==> src/rtl/id_issue_stage_pkg.sv <==
// Shared constants, opcode encoding and ID/EX bundle for the decode/issue stage.
// Imported by id_issue_stage and reg_file_8x16.
package id_issue_stage_pkg;

    localparam int WORD_LEN    = 16;
    localparam int NREGS       = 8;
    localparam int REG_IDX_W   = 3;
    localparam int EXE_CMD_LEN = 4;

    localparam logic [EXE_CMD_LEN-1:0] EXE_NOP = 4'd0;
    localparam logic [EXE_CMD_LEN-1:0] EXE_ADD = 4'd1;
    localparam logic [EXE_CMD_LEN-1:0] EXE_SUB = 4'd2;
    localparam logic [EXE_CMD_LEN-1:0] EXE_AND = 4'd3;
    localparam logic [EXE_CMD_LEN-1:0] EXE_OR  = 4'd4;
    localparam logic [EXE_CMD_LEN-1:0] EXE_XOR = 4'd5;
    localparam logic [EXE_CMD_LEN-1:0] EXE_SLL = 4'd6;
    localparam logic [EXE_CMD_LEN-1:0] EXE_SRL = 4'd7;

    typedef enum logic [3:0] {
        OP_NOP  = 4'd0,
        OP_ADD  = 4'd1,
        OP_SUB  = 4'd2,
        OP_AND  = 4'd3,
        OP_OR   = 4'd4,
        OP_XOR  = 4'd5,
        OP_SLL  = 4'd6,
        OP_SRL  = 4'd7,
        OP_ADDI = 4'd8,
        OP_SLLI = 4'd9,
        OP_SRLI = 4'd10
    } opcode_e;

    typedef struct packed {
        logic [EXE_CMD_LEN-1:0] cmd;
        logic [WORD_LEN-1:0]    a;
        logic [WORD_LEN-1:0]    b;
        logic [REG_IDX_W-1:0]   dst;
    } id_ex_t;

endpackage

==> src/rtl/id_issue_stage_reg_file.sv <==
// 8x16 register file: two combinational read ports with write bypass,
// one synchronous write port (we/waddr/wdata), r0 hardwired to zero.
module reg_file_8x16
    import id_issue_stage_pkg::*;
(
    input  logic                 clk,
    input  logic                 rst,
    input  logic                 we,
    input  logic [REG_IDX_W-1:0] waddr,
    input  logic [WORD_LEN-1:0]  wdata,
    input  logic [REG_IDX_W-1:0] ra1,
    output logic [WORD_LEN-1:0]  rd1,
    input  logic [REG_IDX_W-1:0] ra2,
    output logic [WORD_LEN-1:0]  rd2
);

    logic [WORD_LEN-1:0] mem [NREGS];
    logic                wr;

    assign wr = we && (waddr != '0);

    always_ff @(posedge clk) begin
        if (rst) begin
            for (int i = 0; i < NREGS; i++) mem[i] <= '0;
        end else if (wr) begin
            mem[waddr] <= wdata;
        end
    end

    always_comb begin
        rd1 = mem[ra1];
        if (ra1 == '0)                rd1 = '0;
        else if (wr && waddr == ra1) rd1 = wdata;
    end

    always_comb begin
        rd2 = mem[ra2];
        if (ra2 == '0)                rd2 = '0;
        else if (wr && waddr == ra2) rd2 = wdata;
    end

endmodule

==> src/rtl/id_issue_stage.sv <==
// Decode/issue stage: valid/ready input, register file, registered ID/EX slot.
// Ports: clk/rst, in_valid/in_ready/instr, flush, out_* slot, wb_*, counters.
module id_issue_stage
    import id_issue_stage_pkg::*;
#(
    parameter int CNT_W = 16
) (
    input  logic                   clk,
    input  logic                   rst,
    input  logic                   in_valid,
    output logic                   in_ready,
    input  logic [15:0]            instr,
    input  logic                   flush,
    output logic                   out_valid,
    input  logic                   out_ready,
    output logic [EXE_CMD_LEN-1:0] exe_cmd,
    output logic [WORD_LEN-1:0]    alu_a,
    output logic [WORD_LEN-1:0]    alu_b,
    output logic [REG_IDX_W-1:0]   dst,
    input  logic                   wb_en,
    input  logic [REG_IDX_W-1:0]   wb_addr,
    input  logic [WORD_LEN-1:0]    wb_data,
    output logic [CNT_W-1:0]       issued_cnt,
    output logic [CNT_W-1:0]       illegal_cnt
);

    logic [3:0]           op;
    logic [REG_IDX_W-1:0] rd, rs1, rs2;
    logic [5:0]           imm6;
    logic [WORD_LEN-1:0]  rs1_d, rs2_d;
    logic                 is_rr, is_addi, is_shi, ill;
    logic                 accept;
    id_ex_t               dec, slot;
    logic                 valid_q;

    assign op   = instr[15:12];
    assign rd   = instr[11:9];
    assign rs1  = instr[8:6];
    assign rs2  = instr[5:3];
    assign imm6 = instr[5:0];

    reg_file_8x16 u_rf (
        .clk   (clk),
        .rst   (rst),
        .we    (wb_en),
        .waddr (wb_addr),
        .wdata (wb_data),
        .ra1   (rs1),
        .rd1   (rs1_d),
        .ra2   (rs2),
        .rd2   (rs2_d)
    );

    assign is_rr   = (op >= OP_ADD) && (op <= OP_SRL);
    assign is_addi = (op == OP_ADDI);
    assign is_shi  = (op == OP_SLLI) || (op == OP_SRLI);
    assign ill     = (op > OP_SRLI);

    always_comb begin
        dec = '0;
        unique case (1'b1)
            is_rr: begin
                // R-type opcodes share their encoding with exe commands
                dec.cmd = op;
                dec.a   = rs1_d;
                dec.b   = rs2_d;
                dec.dst = rd;
            end
            is_addi: begin
                dec.cmd = EXE_ADD;
                dec.a   = rs1_d;
                dec.b   = {{(WORD_LEN-6){imm6[5]}}, imm6};
                dec.dst = rd;
            end
            is_shi: begin
                dec.cmd = (op == OP_SLLI) ? EXE_SLL : EXE_SRL;
                dec.a   = rs1_d;
                dec.b   = {{(WORD_LEN-4){1'b0}}, imm6[3:0]};
                dec.dst = rd;
            end
            default: dec = '0;
        endcase
    end

    assign in_ready = !rst && !flush && (!valid_q || out_ready);
    assign accept   = in_valid && in_ready;

    always_ff @(posedge clk) begin
        if (rst) begin
            valid_q     <= 1'b0;
            slot        <= '0;
            issued_cnt  <= '0;
            illegal_cnt <= '0;
        end else if (flush) begin
            valid_q <= 1'b0;
            slot    <= '0;
        end else if (accept) begin
            valid_q    <= 1'b1;
            slot       <= dec;
            issued_cnt <= issued_cnt + 1'b1;
            if (ill) illegal_cnt <= illegal_cnt + 1'b1;
        end else if (valid_q && out_ready) begin
            valid_q <= 1'b0;
        end
    end

    assign out_valid = valid_q;
    assign exe_cmd   = slot.cmd;
    assign alu_a     = slot.a;
    assign alu_b     = slot.b;
    assign dst       = slot.dst;

endmodule

==> config.mk <==
export PLATFORM = asap7
export DESIGN_NAME = id_issue_stage
export DESIGN_NICKNAME = d
export VERILOG_FILES = /design/src/rtl/id_issue_stage_pkg.sv /design/src/rtl/id_issue_stage_reg_file.sv /design/src/rtl/id_issue_stage.sv
export SDC_FILE = /design/constraint.sdc
export NUM_CORES = 1
export LEC_CHECK = 0
export BUFFER_PORTS_ARGS = -buffer_cell BUFx2_ASAP7_75t_R
export CELL_PAD_IN_SITES_DETAIL_PLACEMENT = 0
export CELL_PAD_IN_SITES_GLOBAL_PLACEMENT = 1
export CORE_AREA = 0.5 0.5 21.4 21.6
export CORNER = TC
export CTS_BUF_LIST = BUFx2_ASAP7_75t_R BUFx4_ASAP7_75t_R BUFx8_ASAP7_75t_R
export DETAILED_ROUTE_END_ITERATION = 8
export DIE_AREA = 0 0 21.9 22.1
export GPL_TIMING_DRIVEN = 0
export MAX_ROUTING_LAYER = M5
export PLACE_DENSITY = 0.66
export SYNTH_ARGS = -nofsm -noshare
export SYNTH_HDL_FRONTEND = slang
export SYNTH_SLANG_ARGS = --single-unit
==> constraint.sdc <==
# times in ps, capacitances in fF
create_clock -name clk -period 380 [get_ports clk]
set_input_delay 57 -clock clk [delete_from_list [all_inputs] [get_ports clk]]
set_output_delay 57 -clock clk [all_outputs]
set_load 2 [all_outputs]
---- Yosys cells after proc, flatten, opt, wreduce, memory -nomap -nowiden ----
Memories as Yosys holds them, arrays and structs flattened.
Index checks and enable logic that the tools add are counted.
word-level totals
  register bits after elaboration ......... 72
  bits in latches ......................... 0
  bits in writable memories ............... 128
  bits in read-only memories .............. 0
  input bits .............................. 41
  logic and storage cells ................. 56
  memories kept ........................... 1
operators by class
  add/subtract/negate cells ............... 2
  multipliers ............................. 0
  divide/modulo/power cells ............... 0
  magnitude comparators ................... 3
  eq/ne operators ......................... 5
  shifts and indexed selects .............. 0
  multiplexer cells ....................... 16
  bitwise logic cells ..................... 1
  reductions and logical operators ........ 21
memories
  name      words  width  read ports  clocked after Yosys merged registers in  write ports  RTL line                       source
  u_rf.mem  8      16     2           0                                        8            id_issue_stage_reg_file.sv:17  logic [WORD_LEN-1:0] mem [NREGS];
operator list
  cell                                                             count
  case mux 39 bit (3 select lines)                                 1
  2-to-1 mux 16 bit                                                5
  adder 16 x 1 -> 16 bit (second input constant)                   2
  OR reduction 16 bit                                              1
  == test 4 bit (second input constant)                            3
  2-to-1 mux 1 bit                                                 9
  logical AND 1 bit                                                8
  == test 3 bit                                                    2
  zero test 3 bit                                                  2
  >= comparator 4 x 1 -> 1 bit (second input constant)             1
  greater-than comparator 4 bit (second input constant)            1
  less-or-equal comparator 4 x 3 -> 1 bit (second input constant)  1
  zero test 1 bit                                                  3
  2-to-1 mux 3 bit                                                 1
  AND reduction 3 bit                                              1
  nonzero test 3 bit                                               1
  logical OR 1 bit                                                 2
  AND reduction 2 bit                                              1
  nonzero test 2 bit                                               1
  OR reduction 2 bit                                               1
  NOT 1 bit                                                        1

---- Logic depth before layout (Yosys ltp) ----
  depth after elaboration ................. 7
  depth in mapped cells ................... 8
  mapped depth without buffers ............ 5

---- By module ----
A second synthesis with hierarchy kept.
second synthesis, totals
  cells, all modules ...................... 1205
  area, all modules ....................... 153.965 µm²
by module, submodules not included
  module          times used  cells each  area an instance (µm²)  sequential area each (µm²)
  reg_file_8x16   1           839         107.615                 32.659
  id_issue_stage  1           366         46.350                  20.704

---- Least setup slack after synthesis ----
OpenSTA, ideal clock, no wires.
  path kind ............................... register -> register
  start ................................... reg illegal_cnt[2]
  end ..................................... reg illegal_cnt[14]
  arrival ................................. 271.1 ps
  data required time ...................... 359.8 ps
  path slack .............................. 88.7 ps
  cell stages (with the launch flop) ...... 6
  period minus slack after synthesis ...... 291.3 ps
  cells stage by stage .................... DFFHQNx1 > OR4x1 > OR5x1 > OR5x2 > OAI21x1 > AND3x2
on the way
  longest elaborated chain between the ends .. 1
RTL lines
  item                    RTL line               source
  start, declared         id_issue_stage.sv:24   output logic [CNT_W-1:0] illegal_cnt
  start signal, assigned  id_issue_stage.sv:101  if (ill) illegal_cnt <= illegal_cnt + 1'b1;
  adder 16 x 1 -> 16 bit  id_issue_stage.sv:101
No other way between the ends.
A chain may end at the register's enable or synchronous reset.

---- Worst setup path after layout ----
Same ends and word-level chain as after synthesis.

==> flow_metrics.py <==
metrics = {
    "cells_and_area": {
        "multi_input_area_um2": 80.8,
        "ff_latch_area_um2": 53.4,
        "nFillCells": 2194,
        "utilization": 0.380,
        "final_nets": 1387,
        "layout-drive-gt1-share": 0.387,
        "n_antenna_cell": 0,
        "fin_area_um2": 167,
        "area_growth_pct": 11.1,
    },
    "worst_hold_path": {
        "min_path_type": "primary input to register",
        "hold_depth": 3,
    },
    "global_route": {
        "gr-usage-all-layers": 0.149,
        "grt_overflow": 0,
        "grt_pass1_vias": 10113,
        "grt_util_m2": 0.271,
        "grt_max_degree": 18,
        "use_m3": 0.230,
        "grt_pass1_wl_um": 6540,
        "use_m4": 0.0317,
        "busiest_layer": "M2",
    },
    "power": {
        "p_comb_frac": 0.169,
        "p_leak_nw": 160,
        "seq_power_share": 0.498,
        "internal_power_w": 0.000853,
        "power.switching_w": 0.000369,
        "switching_share": 0.302,
        "power.density_nw_per_um2": 7320,
        "clock_power_share": 0.333,
        "ir_worst_vdd_mv": 2.93,
    },
    "clock_network": {
        "clockBufferDepth": 2,
        "cts_tree": "built",
        "cts_resized": 0,
        "clk_latency_ps": 86,
        "root_buffer": "BUFx4",
        "cts.sinks": 183,
        "clkTransAtPathRegs_ps": 21,
        "cts-buffers-inserted": 17,
        "cts-htree-levels": 4,
    },
    "floorplan": {
        "io_pins": 114,
        "initial_core_util": 0.342,
        "coreArea_um2": 439,
        "fp.dieW_um": 21.9,
        "die_height_um": 22.1,
        "dieArea_um2": 484,
        "core.rowCount": 78,
    },
    "yosys": {
        "synth_nets": 1277,
        "synth_cells": 1236,
        "synth.area.top_cells": "DFFHQNx1 36%, OAI21x1 9.7%, OA21x2 8.3%",
        "synth-main-ff-cell": "DFFHQNx1",
        "yosysSeqAreaShare": 0.355,
        "ys_types": 31,
        "synthesis.area_um2": 150,
        "ys_async_sr_fraction": 0,
        "synth_top_area_share": 0.355,
        "synth-seq-cells": 183,
        "synth_top_area_cell": "DFFHQNx1",
        "synth_area_per_cell_um2": 0.122,
        "yosys_warnings": 1,
    },
    "drt": {
        "ant_nets": 0,
        "wl_per_cell_um": 3.04,
        "viasPerCell": 7.72,
        "dr.pass1.iters": 4,
        "drt_wl_total_um": 4600,
        "drt_iter0_drc": 251,
        "route.detailed.drc": 0,
        "vias": 11694,
    },
    "sta": {
        "tns_ps": 0,
        "fmax_ghz": 3.26,
        "skew_ps": 7.29,
        "worst_slew_pin_slew_ps": 81.8,
        "rsz0062_at_grt": "false",
        "setup_viol": 0,
        "fin_crit_ps": 307,
        "fin_crit_sh": 0.808,
        "maxSlewViolCount": 0,
        "hold_viol": 0,
        "slew_headroom": 0.744,
    },
    "placement": {
        "portBuffers": 89,
        "dp_hpwl_um": 3570,
        "globalplace.congestion": 0.711,
        "postPlaceCellArea_um2": 161,
    },
    "setup_path": {
        "cp_top_family": "simple AND/OR/NAND/NOR gates",
        "cp_num_buf_inv": 0,
        "cp.required_ps": 451,
        "crit_fanout": 6,
        "start_kind": "register",
        "cp_slowest_cell": "OR5x2",
        "ff2ff_path_depth": 5,
        "cp_cell_sequence": "OR4x1 > OR5x1 > OR5x2 > OAI21x1 > AND3x2",
        "cp_slowest_stage_delay_ps": 73,
        "endpoint_kind": "register",
        "worstPathArrival_ps": 378,
        "crit_type": "register to register",
        "reg2reg_slack_ps": 73,
        "path_depth": 5,
    },
    "job": {
        "max-cap-violations": 0,
    },
    "run_status": {
        "run_status": "finished clean",
    },
}
power groups by stage:
stage	combinational [W]	sequential, W	clock [W]
after floorplan	0.000159	0.000629	0
after global placement	0.000205	0.000632	0
after detailed placement	0.000205	0.000632	0
after CTS	0.000205	0.000609	0.000412
after global routing	0.000215	0.000609	0.000429
final	0.000206	0.000609	0.000408
per-layer routing:
layer | share of wire | up-vias | routed length (um)
M1 | - | 4442 | -
M2 | 0.41 | 6464 | 1900
M3 | 0.48 | 687 | 2210
M4 | 0.084 | 101 | 385
M5 | 0.023 | 0 | 106
M6 | 0 | 0 | 0
M7 | 0 | - | 0
timing repair:
action | 4_1_cts | 5_1_grt
hold endpoints to repair | 1 | 1
setup buffers | 0 | 0
hold buffers | 1 | 1
worst min-delay path, stage by stage:
cell    delay (ps)
BUFx2           15
AO22x1          18
AND2x2          18
cells in the mapped netlist (2+ instances only):
library cell	instances
BUFx6f	3
AND2x2	50
AOI21x1	2
NAND2x1	62
BUFx2	113
OAI21x1	125
OA211x2	69
OA21x2	122
AO21x1	88
AO221x1	37
OR5x1	7
AO32x1	12
AO31x2	5
OR4x1	11
XNOR2x1	6
INVx1	161
BUFx3	4
XNOR2x2	13
AO22x1	3
AND3x2	3
OR2x2	19
AOI22x1	5
OR3x1	47
AND3x1	44
DFFHQNx1	183
NOR2x1	37
sequential cells by signal, summed over array words and instances, names as in the netlist:
name         flops
u_rf.mem       112
alu_a           16
alu_b           16
illegal_cnt     16
issued_cnt      16
dst              3
exe_cmd          3
out_valid        1
per-stage QoR:
step | worst slack [ps] | total power (W) | hold WS (ps) | cells
2_1_floorplan | 88.7 | 0.000788 | 60.4 | 1236
3_3_place_gp | 60.9 | 0.000836 | 64.3 | 1481
3_5_place_dp | 61.9 | 0.000837 | 64.8 | 1481
4_1_cts | 74.7 | 0.00123 | 3.56 | 1514
5_1_grt | 66.7 | 0.00125 | 0.177 | 1515
6_report | 72.9 | 0.00122 | 7.67 | 1515
cells by family (layout without fill, tap and decap cells):
group	after synthesis	in the layout	synth area share
DFF	183	183	0.355
AOI/OAI and AO/OA	470	470	0.349
buffers and inverters	281	404	0.107
other	1	1	0.000291
xor gates and xnor gates	19	19	0.0209
and+or+nand+nor	282	282	0.167
placed cells by master, fill, tap and decap left out, drive strengths merged:
| master | n |
|---|---|
| BUF | 229 |
| DFFHQN | 183 |
| INV | 169 |
| OAI21 | 125 |
| OA21 | 122 |
| AO21 | 88 |
| OA211 | 69 |
| NAND2 | 62 |
| AND2 | 50 |
| OR3 | 47 |
| AND3 | 47 |
| NOR2 | 37 |
| AO221 | 37 |
| OR2 | 19 |
| XNOR2 | 19 |
| AO32 | 12 |
| OR4 | 11 |
| OR5 | 8 |
| CKINVDC | 6 |
| AOI22 | 5 |
| AO31 | 5 |
| AO22 | 3 |
| AOI21 | 2 |
| OA31 | 1 |
| AND4 | 1 |
| AOI211 | 1 |
| TIELO | 1 |
path summary, 6_finish.rpt:
path | startpoint | endpoint
setup / recovery | illegal_cnt[2] | illegal_cnt[14]
hold reg to reg | alu_a[0] | alu_a[0]
hold / removal | instr[11] | dst[2]
setup reg to reg | illegal_cnt[2] | illegal_cnt[14]
final cells by class:
cell class | instances | share of cell area
Buffer | 120 | 0.0541
Clock buffer | 18 | 0.0178
Clock inverter | 14 | 0.0152
Inverter | 161 | 0.0422
Multi-Input combinational cell | 771 | 0.484
Sequential cell | 183 | 0.320
Tap cell | 156 | 0.0273
Tie cell | 1 | 0.000262
Timing Repair Buffer | 91 | 0.0397
Power figures use the tool's default switching activity.
